## src/rtl/tts_gfx_pkg.sv

```systemverilog
// Shared graphics-subsystem constants: default ROM geometry, requester indices
// and the sprite ROM arbiter state encoding.
package tts_gfx_pkg;

  localparam int ROM_LAT = 2;
  localparam int ADDR_W  = 10;
  localparam int DATA_W  = 12;

  localparam int REQ_PLAYER = 0;
  localparam int REQ_ENEMY  = 1;
  localparam int REQ_BG     = 2;
  localparam int REQ_HUD    = 3;

  typedef enum logic {
    ARB  = 1'b0,
    LOCK = 1'b1
  } arb_state_t;

endpackage

```

## src/rtl/sprite_rom_arbiter_rr_pick.sv

```systemverilog
// Combinational round-robin picker: first asserted request at or above ptr,
// searching upward and wrapping back to index 0.
module rr_pick #(
  parameter int NUM_REQ = 4,
  localparam int IDX_W  = $clog2(NUM_REQ)
) (
  input  logic [NUM_REQ-1:0] req,
  input  logic [IDX_W-1:0]   ptr,
  output logic [NUM_REQ-1:0] onehot,
  output logic [IDX_W-1:0]   idx,
  output logic               any
);

  always_comb begin
    int j;
    onehot = '0;
    idx    = '0;
    any    = 1'b0;
    j      = 0;
    for (int k = 0; k < NUM_REQ; k++) begin
      j = int'(ptr) + k;
      if (j >= NUM_REQ) j = j - NUM_REQ;
      if (!any && req[j]) begin
        any       = 1'b1;
        idx       = IDX_W'(j);
        onehot[j] = 1'b1;
      end
    end
  end

endmodule

```

## src/rtl/sprite_rom_arbiter.sv

```systemverilog
// Round-robin arbiter for the shared sprite ROM read port with burst lock and
// ID-tagged fixed-latency return. Define BLANK_ONLY_EN to grant only during blanking.
module sprite_rom_arbiter #(
  parameter int NUM_REQ   = 4,
  parameter int ADDR_W    = tts_gfx_pkg::ADDR_W,
  parameter int DATA_W    = tts_gfx_pkg::DATA_W,
  parameter int ROM_LAT   = tts_gfx_pkg::ROM_LAT,
  parameter int MAX_BURST = 8
) (
  input  logic                        pixel_clk,
  input  logic                        reset,
  input  logic                        video_enable,
  input  logic [NUM_REQ-1:0]          req,
  input  logic [NUM_REQ-1:0]          req_lock,
  input  logic [NUM_REQ*ADDR_W-1:0]   req_addr,
  output logic [NUM_REQ-1:0]          gnt,
  output logic                        rom_en,
  output logic [ADDR_W-1:0]           rom_addr,
  input  logic [DATA_W-1:0]           rom_data,
  output logic                        rd_valid,
  output logic [$clog2(NUM_REQ)-1:0]  rd_id,
  output logic [DATA_W-1:0]           rd_data
);
  import tts_gfx_pkg::*;

  localparam int IDX_W = $clog2(NUM_REQ);
  localparam int CNT_W = $clog2(MAX_BURST + 1);

  arb_state_t         state, state_n;
  logic [IDX_W-1:0]   ptr, ptr_n;
  logic [IDX_W-1:0]   owner, owner_n;
  logic [CNT_W-1:0]   burst, burst_n;
  logic               grant_ok;
  logic [IDX_W-1:0]   grant_id;
  logic [NUM_REQ-1:0] gnt_n;
  logic               allow;

  logic [NUM_REQ-1:0] pick_onehot;
  logic [IDX_W-1:0]   pick_idx;
  logic               pick_any;

  logic [IDX_W-1:0]   gnt_id_p0;
  logic               vld_p [ROM_LAT];
  logic [IDX_W-1:0]   id_p  [ROM_LAT];

  function automatic logic [IDX_W-1:0] next_idx(input logic [IDX_W-1:0] i);
    return (i == IDX_W'(NUM_REQ - 1)) ? '0 : i + 1'b1;
  endfunction

`ifdef BLANK_ONLY_EN
  assign allow = ~video_enable;
`else
  logic unused_video_enable;
  assign unused_video_enable = video_enable;
  assign allow = 1'b1;
`endif

  rr_pick #(.NUM_REQ(NUM_REQ)) u_pick (
    .req    (req),
    .ptr    (ptr),
    .onehot (pick_onehot),
    .idx    (pick_idx),
    .any    (pick_any)
  );

  always_ff @(posedge pixel_clk or posedge reset) begin
    if (reset) begin
      state <= ARB;
      ptr   <= '0;
      owner <= '0;
      burst <= '0;
    end else begin
      state <= state_n;
      ptr   <= ptr_n;
      owner <= owner_n;
      burst <= burst_n;
    end
  end

  // Exit from LOCK is checked before re-granting, so the exit cycle issues nothing.
  always_comb begin
    state_n  = state;
    ptr_n    = ptr;
    owner_n  = owner;
    burst_n  = burst;
    grant_ok = 1'b0;
    grant_id = pick_idx;
    gnt_n    = '0;
    case (state)
      ARB: begin
        if (pick_any && allow) begin
          grant_ok = 1'b1;
          grant_id = pick_idx;
          gnt_n    = pick_onehot;
          ptr_n    = next_idx(pick_idx);
          if (req_lock[pick_idx]) begin
            state_n = LOCK;
            owner_n = pick_idx;
            burst_n = CNT_W'(1);
          end
        end
      end
      LOCK: begin
        if (!req[owner] || !req_lock[owner] ||
            (burst == CNT_W'(MAX_BURST)) || !allow) begin
          state_n = ARB;
          ptr_n   = next_idx(owner);
          burst_n = '0;
        end else begin
          grant_ok     = 1'b1;
          grant_id     = owner;
          gnt_n[owner] = 1'b1;
          burst_n      = burst + 1'b1;
        end
      end
      default: state_n = ARB;
    endcase
  end

  // Stage p0: registered grant, ROM strobe and address
  always_ff @(posedge pixel_clk or posedge reset) begin
    if (reset) begin
      gnt       <= '0;
      rom_en    <= 1'b0;
      rom_addr  <= '0;
      gnt_id_p0 <= '0;
    end else begin
      gnt       <= gnt_n;
      rom_en    <= grant_ok;
      gnt_id_p0 <= grant_id;
      if (grant_ok) rom_addr <= req_addr[int'(grant_id)*ADDR_W +: ADDR_W];
    end
  end

  // Tag pipeline: ROM_LAT stages, last stage lines up with rom_data
  always_ff @(posedge pixel_clk or posedge reset) begin
    if (reset) begin
      for (int k = 0; k < ROM_LAT; k++) begin
        vld_p[k] <= 1'b0;
        id_p[k]  <= '0;
      end
    end else begin
      vld_p[0] <= rom_en;
      id_p[0]  <= gnt_id_p0;
      for (int k = 1; k < ROM_LAT; k++) begin
        vld_p[k] <= vld_p[k-1];
        id_p[k]  <= id_p[k-1];
      end
    end
  end

  // Return stage: registered copy of ROM data with its owner tag
  always_ff @(posedge pixel_clk or posedge reset) begin
    if (reset) begin
      rd_valid <= 1'b0;
      rd_id    <= '0;
      rd_data  <= '0;
    end else begin
      rd_valid <= vld_p[ROM_LAT-1];
      if (vld_p[ROM_LAT-1]) begin
        rd_id   <= id_p[ROM_LAT-1];
        rd_data <= rom_data;
      end
    end
  end

endmodule

```

## config.mk

```make
export PLATFORM = asap7
export DESIGN_NAME = sprite_rom_arbiter
export DESIGN_NICKNAME = d
export VERILOG_FILES = /design/src/rtl/tts_gfx_pkg.sv /design/src/rtl/sprite_rom_arbiter_rr_pick.sv /design/src/rtl/sprite_rom_arbiter.sv
export SDC_FILE = /design/constraint.sdc
export NUM_CORES = 1
export LEC_CHECK = 0
export ABC_AREA = 0
export BUFFER_PORTS_ARGS = -buffer_cell BUFx2_ASAP7_75t_R
export CAP_MARGIN = 20
export CORE_ASPECT_RATIO = 0.6
export CORE_MARGIN = 2
export CORE_UTILIZATION = 45
export CORNER = TC
export CTS_CLUSTER_DIAMETER = 20
export DETAILED_ROUTE_END_ITERATION = 16
export MAX_ROUTING_LAYER = M5
export PLACE_DENSITY = 0.67
export SETUP_SLACK_MARGIN = 2.0
export SLEW_MARGIN = 15
export SYNTH_ARGS = -nofsm -noshare
export SYNTH_HDL_FRONTEND = slang
export SYNTH_SLANG_ARGS = --single-unit
```

## constraint.sdc

```tcl
# times in ps, capacitances in fF
create_clock -name pixel_clk -period 410 [get_ports pixel_clk]
set_input_delay 0 -clock pixel_clk [delete_from_list [all_inputs] [get_ports pixel_clk]]
set_output_delay 0 -clock pixel_clk [all_outputs]
set_load 1 [all_outputs]
```

## asap7_excerpts/config.mk

```make
# Excerpt of asap7/config.mk
# A value set with ?= is a default, which the design's own settings replace.
export DONT_USE_CELLS          = *x1p*_ASAP7* *xp*_ASAP7*
export DONT_USE_CELLS          += SDF* ICG*
export PLACE_DENSITY ?= 0.60
export MIN_ROUTING_LAYER       ?= M2
export MIN_CLK_ROUTING_LAYER   ?= M4
export MAX_ROUTING_LAYER       ?= M7
```

## asap7_excerpts/tech.lef

```lef
# Excerpt of asap7/lef/asap7_tech_1x_201209.lef
LAYER M1
  TYPE ROUTING ;
  DIRECTION VERTICAL ;
  PITCH 0.036 ;
  WIDTH 0.018 ;
END M1
LAYER M2
  TYPE ROUTING ;
  DIRECTION HORIZONTAL ;
  WIDTH 0.018 ;
  PITCH 0.045 0.036 ;
END M2
LAYER M3
  TYPE ROUTING ;
  DIRECTION VERTICAL ;
  PITCH 0.036 ;
  WIDTH 0.018 ;
END M3
LAYER M4
  TYPE ROUTING ;
  DIRECTION HORIZONTAL ;
  PITCH 0.048 ;
  WIDTH 0.024 ;
END M4
LAYER M5
  TYPE ROUTING ;
  DIRECTION VERTICAL ;
  PITCH 0.048 ;
  WIDTH 0.024 ;
END M5
LAYER M6
  TYPE ROUTING ;
  DIRECTION HORIZONTAL ;
  PITCH 0.064 ;
  WIDTH 0.032 ;
END M6
LAYER M7
  TYPE ROUTING ;
  DIRECTION VERTICAL ;
  PITCH 0.064 ;
  WIDTH 0.032 ;
  TYPE ROUTING ;
  DIRECTION VERTICAL ;
END M7
# Excerpt of asap7/lef/asap7sc7p5t_28_R_1x_220121a.lef
SITE asap7sc7p5t
  CLASS CORE ;
  SIZE 0.054 BY 0.270 ;
END asap7sc7p5t
```

## asap7_excerpts/setRC.tcl

```tcl
# Excerpt of asap7/setRC.tcl
# kohm/um and fF/um, for estimates until the routed wires are extracted.
set_layer_rc -layer M2 -resistance 4.62311E-02 -capacitance 1.84542E-01
set_layer_rc -layer M3 -resistance 3.63251E-02 -capacitance 1.53955E-01
set_layer_rc -layer M4 -resistance 2.03083E-02 -capacitance 1.89434E-01
set_layer_rc -layer M5 -resistance 1.93005E-02 -capacitance 1.71593E-01
set_layer_rc -layer M6 -resistance 1.18619E-02 -capacitance 1.76146E-01
set_layer_rc -layer M7 -resistance 1.25311E-02 -capacitance 1.47030E-01
set_wire_rc -signal -resistance 3.23151E-02 -capacitance 1.73323E-01
set_wire_rc -clock -resistance 5.13971E-02 -capacitance 1.44549E-01
```

## asap7_excerpts/cells.lib

```liberty
/* Parts of the Liberty data used for synthesis and timing (excerpt, values as in the source).
   Cells: for some kinds of gate, the type with the most total area after synthesis of the first
   run. Some cells of the worst setup path after layout of the first run are included. Some of that
   path's arcs have their delay table, in full. Further tables are examples, with their first few
   index points only. Units and nominal conditions, the same in each file, are given once. Other
   cells, attributes and tables are omitted. */
/* asap7/lib/NLDM/asap7sc7p5t_INVBUF_RVT_TT_nldm_220122.lib.gz */
library (asap7sc7p5t_INVBUF_RVT_TT_nldm_211120) {
  delay_model : table_lookup;
  capacitive_load_unit (1,ff);
  leakage_power_unit : "1pW";
  time_unit : "1ps";
  voltage_unit : "1V";
  input_threshold_pct_fall : 50;
  input_threshold_pct_rise : 50;
  nom_temperature : 25;
  nom_voltage : 0.7;
  output_threshold_pct_fall : 50;
  output_threshold_pct_rise : 50;
  slew_lower_threshold_pct_fall : 10;
  slew_lower_threshold_pct_rise : 10;
  slew_upper_threshold_pct_fall : 90;
  slew_upper_threshold_pct_rise : 90;
  operating_conditions (PVT_0P7V_25C) {
    process : 1;
    temperature : 25;
    voltage : 0.7;
  }
  lu_table_template (delay_template_7x7_x1) {
    variable_1 : input_net_transition;
    variable_2 : total_output_net_capacitance;
  }
  cell (BUFx3_ASAP7_75t_R) {
    area : 0.08748;
    pin (Y) {
      direction : output;
      function : "A";
      timing () {
        related_pin : "A";
        timing_sense : positive_unate;
        timing_type : combinational;
        cell_fall (delay_template_7x7_x1) {
          index_1 ("5, 10, 20, 40, 80, 160, 320");
          index_2 ("1.44, 2.88, 5.76, 11.52, 23.04, 46.08, 92.16");
          values ( \
            "16.6395, 18.8667, 22.6254, 29.2754, 41.9648, 67.0208, 116.975", \
            "18.3329, 20.5664, 24.3236, 30.9962, 43.6936, 68.7655, 118.733", \
            "22.0225, 24.2364, 27.9728, 34.4761, 47.1618, 72.2073, 122.171", \
            "28.2286, 30.5576, 34.4179, 41.1153, 53.6814, 78.6843, 128.637", \
            "36.802, 39.3076, 43.3931, 50.3196, 63.009, 88.0221, 137.98", \
            "48.5232, 51.374, 55.7983, 62.9923, 75.8811, 100.929, 150.946", \
            "64.3952, 67.6884, 72.6856, 80.5673, 93.6845, 118.575, 168.232" \
          );
        }
      }
    }
    pin (A) {
      direction : input;
      capacitance : 0.62959;
    }
  }
  cell (INVx1_ASAP7_75t_R) {
    area : 0.04374;
    leakage_power () {
      value : 51.1588;
    }
    pin (Y) {
      direction : output;
      function : "!A";
    }
    pin (A) {
      direction : input;
      capacitance : 0.619928;
    }
  }
}
/* asap7/lib/NLDM/asap7sc7p5t_OA_RVT_TT_nldm_211120.lib.gz */
library (asap7sc7p5t_OA_RVT_TT_nldm_211120) {
  power_lut_template (power_template_7x7_x1) {
    variable_1 : input_transition_time;
    variable_2 : total_output_net_capacitance;
  }
  cell (OA211x2_ASAP7_75t_R) {
    area : 0.11664;
    leakage_power () {
      value : 158.446;
    }
    pin (Y) {
      direction : output;
      function : "(A1 * B * C) + (A2 * B * C)";
      internal_power () {
        related_pin : "C";
        when : "(!A1 * A2 * B)";
        rise_power (power_template_7x7_x1) {
          index_1 ("5, 10");
          index_2 ("1.44, 2.88");
          values ( \
            "0.182451, 0.188444", \
            "0.18054, 0.186668" \
          );
        }
      }
    }
    pin (A1) {
      direction : input;
      capacitance : 0.488092;
    }
    pin (A2) {
      direction : input;
      capacitance : 0.516908;
    }
    pin (B) {
      direction : input;
      capacitance : 0.393812;
    }
    pin (C) {
      direction : input;
      capacitance : 0.404454;
    }
  }
}
/* asap7/lib/NLDM/asap7sc7p5t_SEQ_RVT_TT_nldm_220123.lib */
library (asap7sc7p5t_SEQ_RVT_TT_nldm_220123) {
  power_lut_template (passive_power_template_7x1) {
    variable_1 : input_transition_time;
  }
  cell (DFFASRHQNx1_ASAP7_75t_R) {
    area : 0.37908;
    leakage_power () {
      value : 288.555;
    }
    pin (QN) {
      direction : output;
      function : "IQN";
    }
    pin (CLK) {
      direction : input;
      capacitance : 0.462899;
      internal_power () {
        when : "(!D * !RESETN * !SETN * !QN)";
        rise_power (passive_power_template_7x1) {
          index_1 ("5, 10");
          values ( \
            "0.267014, 0.264108" \
          );
        }
      }
    }
    pin (D) {
      direction : input;
      capacitance : 0.561679;
    }
    pin (RESETN) {
      direction : input;
      capacitance : 0.73979;
    }
    pin (SETN) {
      direction : input;
      capacitance : 1.07945;
    }
    ff (IQN,IQNN) {
      clear : "!SETN";
      clocked_on : "CLK";
      next_state : "!D";
      preset : "!RESETN";
    }
  }
}
/* asap7/lib/NLDM/asap7sc7p5t_SIMPLE_RVT_TT_nldm_211120.lib.gz */
library (asap7sc7p5t_SIMPLE_RVT_TT_nldm_211120) {
  lu_table_template (delay_template_7x7_x1) {
    variable_1 : input_net_transition;
    variable_2 : total_output_net_capacitance;
  }
  cell (AND4x1_ASAP7_75t_R) {
    area : 0.10206;
    leakage_power () {
      value : 92.1278;
    }
    pin (Y) {
      direction : output;
      function : "(A * B * C * D)";
    }
    pin (A) {
      direction : input;
      capacitance : 0.59462;
    }
    pin (B) {
      direction : input;
      capacitance : 0.552521;
    }
    pin (C) {
      direction : input;
      capacitance : 0.549304;
    }
    pin (D) {
      direction : input;
      capacitance : 0.567779;
    }
  }
  cell (NOR3x1_ASAP7_75t_R) {
    area : 0.16038;
    pin (Y) {
      direction : output;
      function : "(!A * !B * !C)";
      timing () {
        related_pin : "C";
        timing_sense : negative_unate;
        timing_type : combinational;
        cell_rise (delay_template_7x7_x1) {
          index_1 ("5, 10, 20, 40, 80, 160, 320");
          index_2 ("0.72, 1.44, 2.88, 5.76, 11.52, 23.04, 46.08");
          values ( \
            "12.0321, 14.9202, 20.6412, 31.9826, 54.6445, 99.9219, 190.471", \
            "13.4877, 16.3987, 22.1315, 33.496, 56.1816, 101.453, 191.986", \
            "15.7965, 18.8082, 24.5645, 35.9626, 58.6517, 103.944, 194.475", \
            "18.843, 22.2497, 28.55, 40.202, 62.868, 108.166, 198.748", \
            "22.5935, 26.7052, 34.0624, 47.1156, 70.664, 116.181, 206.668", \
            "26.2197, 31.7425, 41.047, 56.7004, 83.5172, 131.497, 222.119", \
            "27.927, 35.6728, 48.6768, 69.0319, 101.833, 156.705, 252.685" \
          );
        }
      }
    }
    pin (A) {
      direction : input;
      capacitance : 1.31584;
    }
    pin (B) {
      direction : input;
      capacitance : 1.27821;
    }
    pin (C) {
      direction : input;
      capacitance : 1.2352;
    }
  }
  cell (OR3x1_ASAP7_75t_R) {
    area : 0.08748;
    pin (Y) {
      direction : output;
      function : "(A) + (B) + (C)";
      timing () {
        related_pin : "C";
        timing_sense : positive_unate;
        timing_type : combinational;
        cell_rise (delay_template_7x7_x1) {
          index_1 ("5, 10, 20, 40, 80, 160, 320");
          index_2 ("0.72, 1.44, 2.88, 5.76, 11.52, 23.04, 46.08");
          values ( \
            "14.2553, 17.3658, 23.2396, 34.7111, 57.4736, 102.87, 193.593", \
            "16.0139, 19.159, 25.0419, 36.5235, 59.279, 104.677, 195.392", \
            "19.1532, 22.2542, 28.1275, 39.6234, 62.4006, 107.812, 198.546", \
            "23.645, 26.787, 32.7036, 44.2243, 67.0239, 112.446, 203.179", \
            "29.68, 32.863, 38.6719, 50.3791, 73.158, 118.585, 209.32", \
            "37.4762, 40.8174, 46.7366, 58.2082, 81.0515, 126.735, 217.438", \
            "46.9761, 50.6463, 56.7742, 68.2082, 91.0297, 136.649, 227.424" \
          );
        }
      }
    }
    pin (A) {
      direction : input;
      capacitance : 0.591509;
    }
    pin (B) {
      direction : input;
      capacitance : 0.553062;
    }
    pin (C) {
      direction : input;
      capacitance : 0.553348;
    }
  }
  cell (OR4x1_ASAP7_75t_R) {
    area : 0.10206;
    leakage_power () {
      value : 88.8269;
    }
    pin (Y) {
      direction : output;
      function : "(A) + (B) + (C) + (D)";
    }
    pin (A) {
      direction : input;
      capacitance : 0.596175;
    }
    pin (B) {
      direction : input;
      capacitance : 0.551855;
    }
    pin (C) {
      direction : input;
      capacitance : 0.547777;
    }
    pin (D) {
      direction : input;
      capacitance : 0.567232;
    }
  }
}
```

Word-level counts from Yosys, hierarchy flattened
Index checks and enable logic that the tools add are counted.
{"block": "totals", "inputBits": 63, "word_cells": 134, "reg_bits": 47}
{"block": "op_classes", "magnitude_cmp": 15, "multipliers": 1, "n_eq_ne": 6, "bitwise": 4, "shift": 1, "addsub": 10, "reduce_logical": 18, "n_mux": 64}
{"op": "$ge A32 B1 Y1 const B", "count": 4}
{"op": "$lt A32 B4 Y1 const B", "count": 4}
{"op": "$mux W32", "count": 4}
{"op": "$ge A32 B4 Y1 const B", "count": 3}
{"op": "$sub A32 B4 Y32 const B", "count": 3}
{"op": "$shiftx A40 B7 Y10", "count": 1}
{"op": "$mux W4", "count": 9}
{"op": "$mux W1", "count": 24}
{"op": "$mux W2", "count": 9}
{"op": "$pmux W4 S2", "count": 2}
{"op": "$bmux W1 S2", "count": 7}
{"op": "$or A4 B4 Y4", "count": 3}
{"op": "$demux W1 S2", "count": 5}
{"op": "$logic_and A1 B1 Y1", "count": 8}
{"op": "$pmux W2 S2", "count": 2}
{"op": "$add A2 B2 Y3 const B", "count": 2}
{"op": "$lt A2 B3 Y1 const B", "count": 2}
{"op": "$logic_not A1 Y1", "count": 5}
{"op": "$mul A2 B3 Y5 const B", "count": 1}
{"op": "$add A2 B1 Y2 const B", "count": 2}
{"op": "$add A4 B1 Y4 const B", "count": 1}
{"op": "$eq A2 B2 Y1 const B", "count": 2}
{"op": "$eq A4 B4 Y1 const B", "count": 1}
{"op": "$ne A2 B2 Y1 const B", "count": 2}
{"op": "other kinds (10)", "count": 13}

Longest topological paths before layout
Gate-level depths: netlist of the first run.
{"block": "logic_depth", "ltp_word": 20, "mapped_depth": 9, "depth_no_buf": 7}

Hierarchy
A second synthesis of the first run with hierarchy kept.
{"block": "unflattened", "cells_unflattened": 362, "hier_area_um2": 47.779}
{"mod": "sprite_rom_arbiter", "n_inst": 1, "area_per_inst_um2": 44.542, "cells_per_inst": 333, "seq_area_each_um2": 17.817}
{"mod": "rr_pick", "n_inst": 1, "area_per_inst_um2": 3.237, "cells_per_inst": 29, "seq_area_each_um2": 0.000}

Least setup slack after synthesis of the first run
Ideal clock, no wire load.
{"block": "synth_path", "kind": "flip-flop to flip-flop", "from": "reg owner[1]", "to": "reg rom_addr[4]", "required_time_ps": 388.8, "arrival_time_ps": 282.1, "period_less_slack_ps": 303.3, "path_stages_with_launch": 9, "setup_slack_ps": 106.7, "n_path_buf": 2, "setup_ps": 21.2, "cell_sequence": "DFFASRHQNx1 -> INVx1 -> AO21x1 -> AO22x1 -> BUFx6f -> AND3x1 -> OR3x1 -> BUFx3 -> OA222x2"}
{"block": "synth_via", "elab_chain_len": 9, "elab_cells_between_ends": 14, "cone_classes": "mul (1); shift (1); mux (8); reduce/logical (4)"}
{"item": "start, declared", "line_no": "sprite_rom_arbiter.sv:31", "source": "logic [IDX_W-1:0] owner, owner_n;"}
{"item": "start signal, assigned", "line_no": "sprite_rom_arbiter.sv:75", "source": "owner <= owner_n;"}
{"item": "$bmux W1 S2", "line_no": "sprite_rom_arbiter.sv:104", "source": "if (!req[owner] || !req_lock[owner] ||"}
{"item": "$mux W1 (implied by the code)", "line_no": "sprite_rom_arbiter.sv:104"}
{"item": "$logic_not A1 Y1", "line_no": "sprite_rom_arbiter.sv:104"}
{"item": "$logic_or A1 B1 Y1 (2 in a row)", "line_no": "sprite_rom_arbiter.sv:104"}
{"item": "$mux W2", "line_no": "sprite_rom_arbiter.sv:104"}
{"item": "$pmux W2 S2", "line_no": "sprite_rom_arbiter.sv:89", "source": "case (state)"}
{"item": "$mul A2 B3 Y5", "line_no": "sprite_rom_arbiter.sv:131", "source": "if (grant_ok) rom_addr <= req_addr[int'(grant_id)*ADDR_W +: ADDR_W];"}
{"item": "$shiftx A40 B7 Y10", "line_no": "sprite_rom_arbiter.sv:131"}
{"item": "end signal, assigned", "line_no": "sprite_rom_arbiter.sv:131"}
{"item": "end, declared", "line_no": "sprite_rom_arbiter.sv:18", "source": "output logic [ADDR_W-1:0] rom_addr,"}
Several ways; a longest one is shown, not always the timed one. The select of a mux whose other input is x is not followed.
A chain may end at the register's enable or synchronous reset.

Worst setup path after layout of the first run
{"block": "layout_path", "from": "reg ptr[1]", "to": "reg rom_addr[6]"}
{"block": "layout_via", "elab_chain_len": 19, "elab_cells_between_ends": 47, "cone_classes": "add/sub (7); mul (1); order compare (4); shift (1); mux (28); reduce/logical (6)"}
{"item": "start, declared", "line_no": "sprite_rom_arbiter.sv:30", "source": "logic [IDX_W-1:0] ptr, ptr_n;"}
{"item": "start signal, assigned", "line_no": "sprite_rom_arbiter.sv:74", "source": "ptr <= ptr_n;"}
{"item": "branches (longest 19 deep; another with $sub A32 B4 Y32)"}
Several ways; the timed one is not identified. The select of a mux whose other input is x is not followed.

Use of the excerpt's cells after synthesis of the first run
{"cell": "DFFASRHQNx1", "count": 47, "area_um2": 17.817}
{"cell": "OA211x2", "count": 41, "area_um2": 4.782}
{"cell": "AND4x1", "count": 41, "area_um2": 4.184}
{"cell": "OR4x1", "count": 24, "area_um2": 2.449}
{"cell": "INVx1", "count": 55, "area_um2": 2.406}
{"cell": "BUFx3", "count": 5, "area_um2": 0.437}
{"cell": "OR3x1", "count": 5, "area_um2": 0.437}
{"cell": "NOR3x1", "count": 1, "area_um2": 0.160}
{"cell": "other types (29)", "count": 143, "area_um2": 15.251}
{"cell": "total", "count": 362, "area_um2": 47.924}

Cell delays on the worst setup path of the routed design of the first run
Extracted parasitics: loads include the wires, and delays are computed at the effective capacitance, not at the whole load.
{"block": "layout_path_start", "kind": "flip-flop to flip-flop", "launch_clock_arrival_ps": 57.5}
{"cell": "DFFASRHQNx1", "arc": "CLK -> QN", "edge_in_out": "rise -> fall", "input_wire_delay_ps": 0.0, "in_slew_ps": 26.2, "fanout": 6, "load_cap_fF": 5.79, "cell_delay_ps": 87.2, "t_out_ps": 144.7}
{"cell": "BUFx3", "arc": "A -> Y", "edge_in_out": "fall -> fall", "input_wire_delay_ps": 1.0, "in_slew_ps": 58.4, "fanout": 5, "load_cap_fF": 3.73, "cell_delay_ps": 35.6, "t_out_ps": 181.3}
{"cell": "AND3x1", "arc": "C -> Y", "edge_in_out": "fall -> fall", "input_wire_delay_ps": 0.4, "in_slew_ps": 15.1, "fanout": 2, "load_cap_fF": 1.97, "cell_delay_ps": 23.3, "t_out_ps": 204.9}
{"cell": "NOR3x1", "arc": "C -> Y", "edge_in_out": "fall -> rise", "input_wire_delay_ps": 0.1, "in_slew_ps": 18.3, "fanout": 3, "load_cap_fF": 2.95, "cell_delay_ps": 24.3, "t_out_ps": 229.3}
{"cell": "AND3x1", "arc": "C -> Y", "edge_in_out": "rise -> rise", "input_wire_delay_ps": 0.2, "in_slew_ps": 35.7, "fanout": 5, "load_cap_fF": 3.97, "cell_delay_ps": 42.8, "t_out_ps": 272.4}
{"cell": "OA21x2", "arc": "B -> Y", "edge_in_out": "rise -> rise", "input_wire_delay_ps": 0.7, "in_slew_ps": 41.8, "fanout": 3, "load_cap_fF": 2.19, "cell_delay_ps": 31.5, "t_out_ps": 304.6}
{"cell": "OR3x1", "arc": "C -> Y", "edge_in_out": "rise -> rise", "input_wire_delay_ps": 0.1, "in_slew_ps": 17.7, "fanout": 10, "load_cap_fF": 7.92, "cell_delay_ps": 46.1, "t_out_ps": 350.8}
{"cell": "OA222x2", "arc": "B1 -> Y", "edge_in_out": "rise -> rise", "input_wire_delay_ps": 2.8, "in_slew_ps": 77.1, "fanout": 1, "load_cap_fF": 0.74, "cell_delay_ps": 46.6, "t_out_ps": 400.2}
{"block": "layout_path_end", "arrival_time_ps": 400.2, "required_time_ps": 452.2, "setup_slack_ps": 52.0}

==> reports/qor.txt, run 1 <==
status -> complete, but fails checks
failing checks -> hold timing
critical path data arrival time -> 400 ps
die area -> 208 µm²
Most common cell on crit path -> AND3x1
DRT iter0 DRCs -> 152
critical path data required time -> 452 ps
Post-CTS Hold Buffers -> 40
Max Fanout on Critical Path -> 10
CTS clk-pin slew, worst paths -> 28 ps
Max stage delay on crit path -> 87 ps
crit path launch type -> register
CTS Sinks -> 47
H-tree levels -> 2
Clock Latency Late Sink -> 58 ps
I/O pins -> 93
final setup violation count -> 0
drt first pass iters -> 6
GRT overflow -> 0
Total Routing Usage GR -> 9.25%
Max Cap Viol -> 0
Peak supply drop -> 3790 µV
CTS Buffer Depth -> 2
Starting Density -> 46.3%
Final nets -> 588
number of remaining DRC errors -> 0
most common cell after layout, fill and taps aside -> BUFx2
Syn-to-layout area delta -> 25.6%
reg2reg path depth -> 7
most frequent cells in the layout -> BUFx2, INVx1, DFFASRHQNx1, TIEHIx1
Worst path slowest cell -> DFFASRHQNx1
Port-buffer cells -> 91
max-slew violations -> 0
crit path time final -> 358 ps
pin count of the biggest net entering global routing -> 48
CTS Buf Count -> 5
GPL Wtd Cong -> 0.601
share of cells above drive strength 1 -> 47.3%
Post-Syn Instances -> 362
Root Driver -> BUFx4
post-CTS sizing -> 0
Post-CTS Setup Inserts -> 0
WP depth -> 7
ant diodes -> 0
WL final -> 1290 µm
core area -> 104 µm²
crit path cell chain -> BUFx3 -> AND3x1 -> NOR3x1 -> AND3x1 -> OA21x2 -> OR3x1 -> OA222x2
Fmax -> 2790 MHz
worst hold slack -> -1.58 ps
Post-synth top flop -> DFFASRHQNx1
CP top delay family -> simple AND/OR/NAND/NOR gates
synthesized flop and latch total -> 47
Wirelength per Cell -> 2.20 µm
Yosys warnings -> 1
worst slew pin tran -> 212 ps
synth unique cells -> 37
CP bufs+invs -> 1
vias per cell -> 7.59
total power -> 861 µW
area of the mapped netlist -> 47.9 µm²
CP Capture Type -> register
pwr/cell area -> 14300 nW/µm²
Syn Area/Cell -> 0.132 µm²
Die W -> 17.3 µm
first-pass GRT wire length -> 1970 µm
Leak Pwr -> 43.2 nW
Crit Path Category -> reg -> reg
hold crit path type -> in -> async
vias in the first global route -> 3853
Clock Skews -> 3.71 ps
detailed placement HPWL -> 941 µm
worst rel slew slack -> 33.9%
setup TNS -> 0 ps
CTS tree -> built
sequential area share after synthesis -> 37.2%
std cell rows -> 29
Final Hold Vio Count -> 1
post-route ant nets -> 0
DIE HEIGHT -> 12.0 µm
fraction of registers with async set/reset -> 100%
period utilization -> 87.3%
via count -> 4432
RSZ-0062 raised after global routing -> no
## layout make-up
class                           count  area [µm²]
Fill cell                         565        43.4
Multi-Input combinational cell    224        24.5
Sequential cell                    47        17.8
Timing Repair Buffer              145        10.8
Inverter                           55        2.42
Tie cell                           47        2.06
Tap cell                           58        1.69
Clock buffer                        6       0.685
Clock inverter                      2       0.190
## flip-flops by register name (all words and copies together), names as in the netlist
signal     flops
rd_id          2
rom_en         1
owner          2
id_p           4
vld_p          2
rd_valid       1
gnt            4
rd_data       12
rom_addr      10
gnt_id_p0      2
ptr            2
state          1
burst          4
## logic make-up (layout without fill, tap and decap cells)
logic type      after synthesis  after routing  synth area share, %
buf+inv                      90            208                 11.6
flops                        47             47                 37.2
other cells                   1             47               0.0913
xor+xnor                      4              4                 1.34
compound gates              103            103                 26.1
simple gates                117            117                 23.7
## Yosys cell counts, drive strengths merged, types with 7 or more instances
cell type,count,area share (%)
NAND2,7,1.3
OA222,10,3.7
DFFASRHQN,47,37
OA21,8,1.7
OA211,41,10
AO21,25,4.6
INV,55,5.0
OR4,25,5.4
AND3,11,2.0
AND4,41,8.7
AND2,21,4.0
BUF,35,6.6
## worst reg2reg max path, stage delays in order (launching register included)
cell         delay, ps
DFFASRHQNx1         87
BUFx3               37
AND3x1              24
NOR3x1              24
AND3x1              43
OA21x2              32
OR3x1               46
OA222x2             49
## where the power goes
| group | internal, mW | total, mW | switching (mW) |
|---|---|---|---|
| sequential | 0.230 | 0.269 | 0.0384 |
| combinational | 0.268 | 0.513 | 0.245 |
| clock | 0.0331 | 0.0788 | 0.0457 |
## stage by stage
stage               setup WS (ps)  area [µm²]  cells  util (%)
detailed placement           57.1        56.4    536      54.4
floorplan                     107        49.9    408         -
global placement             61.4        56.4    536      54.4
CTS                          54.3        60.2    584      58.1
finish                       52.0        60.2    584      58.1
global route                 39.7        60.2    584      58.1
## worst paths after layout
path	start	endpoint	slack (ps)
worst max register to register	ptr[1]	rom_addr[6]	52
worst min register to register	id_p[2]	id_p[0]	43
min in group pixel_clk	req_lock[0]	owner[0]	4
max in group asynchronous	reset	burst[3]	360
worst min-delay path	reset	rom_addr[6]	-2
worst max-delay path	ptr[1]	rom_addr[6]	52
## layer usage
metal	GRT usage, %	routed length, µm
M7	-	0
M5	2.95	75
M4	3.12	197
M3	11.5	516
M2	17.6	496
M6	-	0
Note: power is estimated with default switching activity, not from simulation.
==> run 2, diff against run 1 <==
--- a/config.mk
+++ b/config.mk
@@ -5,7 +5,7 @@
 export SDC_FILE = /design/constraint.sdc
 export NUM_CORES = 1
 export LEC_CHECK = 0
-export ABC_AREA = 0
+export ABC_AREA = 1
 export BUFFER_PORTS_ARGS = -buffer_cell BUFx2_ASAP7_75t_R
 export CAP_MARGIN = 20
 export CORE_ASPECT_RATIO = 0.6
==> run 2 against run 1 <==
  * The run now ends clean
  * Routed wire length down 8.2%
  * Sequential cell count unchanged
  * Area after synthesis up 3.7%
  * Setup slack worse by 30 ps
  * Clock skew down 0.43 ps
  * Critical path type unchanged
==> reports/qor.txt, run 2 <==
status -> finished clean
first-pass GRT wire length -> 1920 µm
max-slew violations -> 0
Final Hold Vio Count -> 0
CTS Buf Count -> 5
post-placement worst setup slack -> 8.13 ps
top cells by count, synth -> INVx1, NOR2x1, DFFASRHQNx1
post-route ant nets -> 0
GPL Wtd Cong -> 0.600
share of the synthesized area in the top cell type -> 35.9%
Port-buffer cells -> 91
Crit Path Category -> reg -> reg
GRT overflow -> 0
vias per cell -> 5.84
Clock Latency Late Sink -> 57 ps
ant diodes -> 0
hold crit path type -> in -> async
worst slew pin tran -> 206 ps
Internal Power -> 651 µW
critical path data required time -> 451 ps
Post-synth top flop -> DFFASRHQNx1
Syn-to-layout area delta -> 38.4%
Final nets -> 711
Post-Syn Instances -> 391
Wirelength per Cell -> 1.67 µm
crit path launch type -> register
Starting Density -> 47.0%
largest cells by area after synthesis -> DFFASRHQNx1, AOI21x1, NOR2x1, OAI21x1, INVx1
Leak Pwr -> 46.9 nW
CTS Sinks -> 47
vias in the first global route -> 4029
Fmax -> 2580 MHz
core area -> 106 µm²
worst hold slack -> 1.96 ps
Clock Power Share -> 5.9%
std cell rows -> 29
Total Routing Usage GR -> 8.99%
Yosys warnings -> 1
post-CTS sizing -> 0
final setup violation count -> 0
Die W -> 17.6 µm
sequential area share after synthesis -> 35.9%
number of remaining DRC errors -> 0
area of the mapped netlist -> 49.7 µm²
pin count of the biggest net entering global routing -> 48
die area -> 213 µm²
via count -> 4121
count leader, synth -> INVx1
critical path data arrival time -> 429 ps
detailed placement HPWL -> 865 µm
period utilization -> 94.7%
Peak supply drop -> 7600 µV
worst rel slew slack -> 35.6%
pwr/cell area -> 19300 nW/µm²
Max Cap Viol -> 0
final core occ -> 65.0%
most common cell after layout, fill and taps aside -> BUFx2
Root Driver -> BUFx4
combinational share of power -> 74.0%
DIE HEIGHT -> 12.1 µm
most frequent cells in the layout -> BUFx2, INVx1, NOR2x1
Syn Area/Cell -> 0.127 µm²
RSZ-0062 raised after global routing -> no
final worst slack -> 21.7 ps
CTS tree -> built
Largest regs -> rd_data: 12 flops, rom_addr: 10 flops
Seq pwr share -> 20.2%
Filler Cells Inserted -> 551
H-tree levels -> 2
register name with the most flops -> rd_data
sw frac -> 50.8%
drt first pass iters -> 3
synth unique cells -> 31
Reg2Reg Launch Point -> ptr[0]
share of cells above drive strength 1 -> 41.0%
switching power -> 672 µW
I/O pins -> 93
WL final -> 1180 µm
Max Fanout on Critical Path -> 15
fraction of registers with async set/reset -> 100%
DRT iter0 DRCs -> 92
crit path time final -> 388 ps
CTS clk-pin slew, worst paths -> 26 ps
Largest register FFs -> 12
total power -> 1.32 mW
Clock Skews -> 3.29 ps
CP Capture Type -> register
Synth area leader -> DFFASRHQNx1
Critical Path Start -> ptr[0]
setup TNS -> 0 ps
CTS Buffer Depth -> 2
synthesized flop and latch total -> 47
-- run 2: cell count changes after synthesis, sizes merged, moves of 8 or more --
cell,change
INV,+28
BUF,-20
NAND2,+33
OA21,-8
OR4,-24
OAI21,+28
OA222,-10
AOI21,+38
AND4,-41
NOR2,+52
OA211,-41
-- run 2: power by group through the flow --
| stage | Clock [mW] | Sequential, mW | Combinational, mW |
|---|---|---|---|
| final | 0.0780 | 0.267 | 0.979 |
| after global routing | 0.0838 | 0.271 | 1.03 |
| after CTS | 0.0800 | 0.271 | 0.958 |
| after detailed placement | 0 | 0.275 | 0.924 |
| after global placement | 0 | 0.274 | 0.914 |
| after floorplan | 0 | 0.265 | 0.837 |
-- run 2: repair_timing --
action / in CTS / in global routing
setup endpoints to repair: 0 / 11
hold buffers: 117 / 0
hold endpoints to repair: 69 / 0
setup buffers: 0 / 3
-- run 2: final timing paths --
kind                               end  slack [ps]  cells after the start
max                        rom_addr[4]          22                     14
min                           rd_id[1]           2                      3
max reg2reg                rom_addr[4]          22                     14
min reg2reg                    id_p[2]          44                      1
max in group asynchronous     owner[1]         366                      3
min in group pixel_clk        owner[0]           6                      6
-- run 2: logic make-up (layout without fill, tap and decap cells) --
group | Yosys count | in the layout | synth area share (%)
and+or+nand+nor | 140 | 140 | 28.4
AOI/OAI and AO/OA | 103 | 103 | 23.5
buffers and inverters | 98 | 309 | 11.5
DFF | 47 | 47 | 35.9
xor gates and xnor gates | 2 | 2 | 0.646
other | 1 | 47 | 0.0881
-- run 2: per-layer routing --
metal,wire length [µm],up-vias,GRT usage (%)
M7,0,-,-
M6,0,0,-
M5,70,0,2.72
M4,119,60,2.44
M3,541,226,13.2
M2,448,2150,15.4
M1,-,1685,-
-- run 2: critical path: stages (launching register included) --
cell         delay (ps)
DFFASRHQNx1          63
BUFx6f               30
INVx6                20
NOR2x2               15
NOR2x1               22
NAND2x1              21
NAND2x2              20
INVx2                 9
NOR2x1               18
NOR2x2               18
OAI21x1              23
BUFx3                39
AND3x1               36
OAI21x1              12
AOI21x1              14
-- run 2: cell type report --
type                    count  area, µm²  area share [%]
clock inverters             1      0.102           0.148
multi-input cells         245       26.1            38.0
tie cells                  47       2.06            2.99
flip-flops and latches     47       17.8            25.9
well taps                  58       1.69            2.46
repair buffers            219       16.4            23.8
inverters                  83       3.88            5.64
clock buffers               6      0.714            1.04
-- run 2: per-stage QoR --
stage / std cells / area, µm²
after floorplan: 437 / 51.7
after global placement: 579 / 59.0
after detailed placement: 579 / 59.0
after CTS: 703 / 68.4
after global routing: 706 / 68.7
final: 706 / 68.7
==> run 3, diff against run 2 <==
--- a/config.mk
+++ b/config.mk
@@ -14,7 +14,6 @@
 export CORNER = TC
 export CTS_CLUSTER_DIAMETER = 20
 export DETAILED_ROUTE_END_ITERATION = 16
-export MAX_ROUTING_LAYER = M5
 export PLACE_DENSITY = 0.67
 export SETUP_SLACK_MARGIN = 2.0
 export SLEW_MARGIN = 15
==> run 3 against run 2 <==
  * Setup slack lost 1.6 ps
  * Routed wire length grew 1.5%
  * The flow now finishes with violations (hold timing)
  * Die area unchanged
  * Fmax fell by 0.42%
  * Highest routed layer unchanged
  * Critical path type unchanged
  * Via count is 3.4% higher
  * Sequential cell count unchanged
  * Power is 0.43% higher
  * Critical endpoint is now rom_addr[7]
  * Sequential power hardly changed
==> reports/qor.txt, run 3 (synthesized netlist as in run 2, its figures left out) <==
Top Metal Used -> M5
Max Fanout on Critical Path -> 14
Port-buffer cells -> 91
number of remaining DRC errors -> 0
Internal Power -> 651 µW
die area -> 213 µm²
Largest register FFs -> 12
Leak Pwr -> 47.0 nW
critical path data required time -> 451 ps
Worst path slowest cell -> DFFASRHQNx1
pwr/cell area -> 19300 nW/µm²
max-slew violations -> 0
CP bufs+invs -> 3
status -> complete, but fails checks
GPL Wtd Cong -> 0.552
Filler Cells Inserted -> 581
Fmax -> 2560 MHz
register area -> 17.8 µm²
worst slew pin tran -> 210 ps
crit path launch type -> register
post-route design area -> 68.8 µm²
Wirelength per Cell -> 1.69 µm
period utilization -> 95.1%
sw frac -> 51.0%
vias in the first global route -> 4041
post-route ant nets -> 0
Max Cap Viol -> 0
FF-to-FF setup slack -> 20 ps
Crit Path Category -> reg -> reg
GRT overflow -> 0
Peak supply drop -> 10300 µV
CTS Buffer Depth -> 2
register name with the most flops -> rd_data
via count -> 4263
Clock Latency Late Sink -> 59 ps
hold crit path type -> in -> async
final setup violation count -> 0
DIE HEIGHT -> 12.1 µm
ant diodes -> 0
most common cell after layout, fill and taps aside -> BUFx2
share of cells above drive strength 1 -> 41.2%
critical path data arrival time -> 431 ps
failing checks -> hold timing
DRT iter0 DRCs -> 73
H-tree levels -> 2
post-CTS sizing -> 0
Max stage delay on crit path -> 64 ps
core area -> 106 µm²
M3 WL -> 559 µm
crit path time final -> 390 ps
Root Driver -> BUFx4
CP top delay family -> compound AO/OA/AOI/OAI gates
crit path cell chain -> BUFx6f -> INVx6 -> NOR2x1 -> OAI21x1 -> AOI21x1 -> NAND2x1 -> NAND2x1 -> NAND2x1 -> OAI21x1 -> BUFx3 -> AOI21x1 -> AOI21x1 -> AOI21x1
Starting Density -> 47.0%
switching power -> 678 µW
Total Routing Usage GR -> 6.90%
CTS clk-pin slew, worst paths -> 27 ps
RSZ-0062 raised after global routing -> no
multi-input combinational cell area -> 26.1 µm²
worst hold slack -> -1.13 ps
pin count of the biggest net entering global routing -> 48
setup TNS -> 0 ps
WL final -> 1200 µm
Clock Power Share -> 6.0%
Syn-to-layout area delta -> 38.5%
Seq pwr share -> 20.1%
combinational share of power -> 73.9%
WL M2 -> 458 µm
most frequent cells in the layout -> BUFx2, INVx1, NOR2x1
drt first pass iters -> 4
detailed placement HPWL -> 870 µm
Clock Skews -> 3.91 ps
Largest regs -> rd_data: 12 flops, rom_addr: 10 flops
first-pass GRT wire length -> 1940 µm
Final nets -> 712
Die W -> 17.6 µm
worst rel slew slack -> 34.3%
CTS tree -> built
vias per cell -> 6.02
CTS Buf Count -> 5
CP Capture Type -> register
Most common cell on crit path -> AOI21x1
Final Hold Vio Count -> 2
CTS Sinks -> 47
WL M4 -> 110 µm
I/O pins -> 93
final core occ -> 65.1%
Placed Area -> 59.0 µm²
std cell rows -> 29
## run 3: changes by cell type in the layout (fill, tap and decap cells not counted), sizes merged
| cell | previous run | this run |
|---|---|---|
| BUF | 225 | 226 |
| INV | 84 | 85 |
## run 3: final timing paths
| check | from | to | depth (start not counted) |
|---|---|---|---|
| worst max register to register | ptr[0] | rom_addr[7] | 13 |
| worst max-delay path | ptr[0] | rom_addr[7] | 13 |
| worst min register to register | gnt_id_p0[0] | id_p[2] | 1 |
| worst min-delay path | reset | rd_id[0] | 3 |
| max in group asynchronous | reset | rom_addr[9] | 3 |
| min in group pixel_clk | req_lock[2] | owner[1] | 7 |
## run 3: cell type report
class | instances | share of cell area, %
clock inverter | 2 | 0.275
sequential | 47 | 25.9
tap | 58 | 2.46
inverter | 83 | 5.64
multi-input combinational | 245 | 37.9
timing repair buffer | 220 | 23.8
clock buffer | 6 | 0.996
tie | 47 | 2.99
## run 3: per-stage QoR
| step | instances | worst slack [ps] | hold WS, ps | total power [mW] |
|---|---|---|---|---|
| after floorplan | 437 | 56.7 | 7.15 | 1.10 |
| after global placement | 579 | 11.4 | 24.1 | 1.19 |
| after detailed placement | 579 | 9.41 | 24.0 | 1.20 |
| after CTS | 704 | 7.28 | 4.03 | 1.31 |
| after global routing | 708 | 3.55 | 5.65 | 1.39 |
| final | 708 | 20.1 | -1.13 | 1.33 |
## run 3: worst min-delay path, cell delays in order
cell and delay [ps]:
BUFx2 15, BUFx2 18, INVx2 69
## run 3: metal layers
metal / vias to the layer above / track usage (%)
M7: - / 0
M6: 0 / 0
M5: 0 / 2.61
M4: 60 / 2.58
M3: 239 / 13.3
M2: 2276 / 15.2
M1: 1688 / -
## run 3: what timing repair did
action / 4_1_cts / 5_1_grt
setup endpoints to repair: 0 / 11
setup buffers: 0 / 4
endpoints found under the hold margin: 69 / 0
hold buffers: 117 / 0
## run 3: power groups by stage
stage | logic (mW) | registers [mW] | clock network, mW
finish | 0.983 | 0.267 | 0.0791
CTS | 0.957 | 0.271 | 0.0807
global placement | 0.914 | 0.274 | 0
detailed placement | 0.924 | 0.275 | 0
global route | 1.04 | 0.271 | 0.0848
floorplan | 0.837 | 0.265 | 0
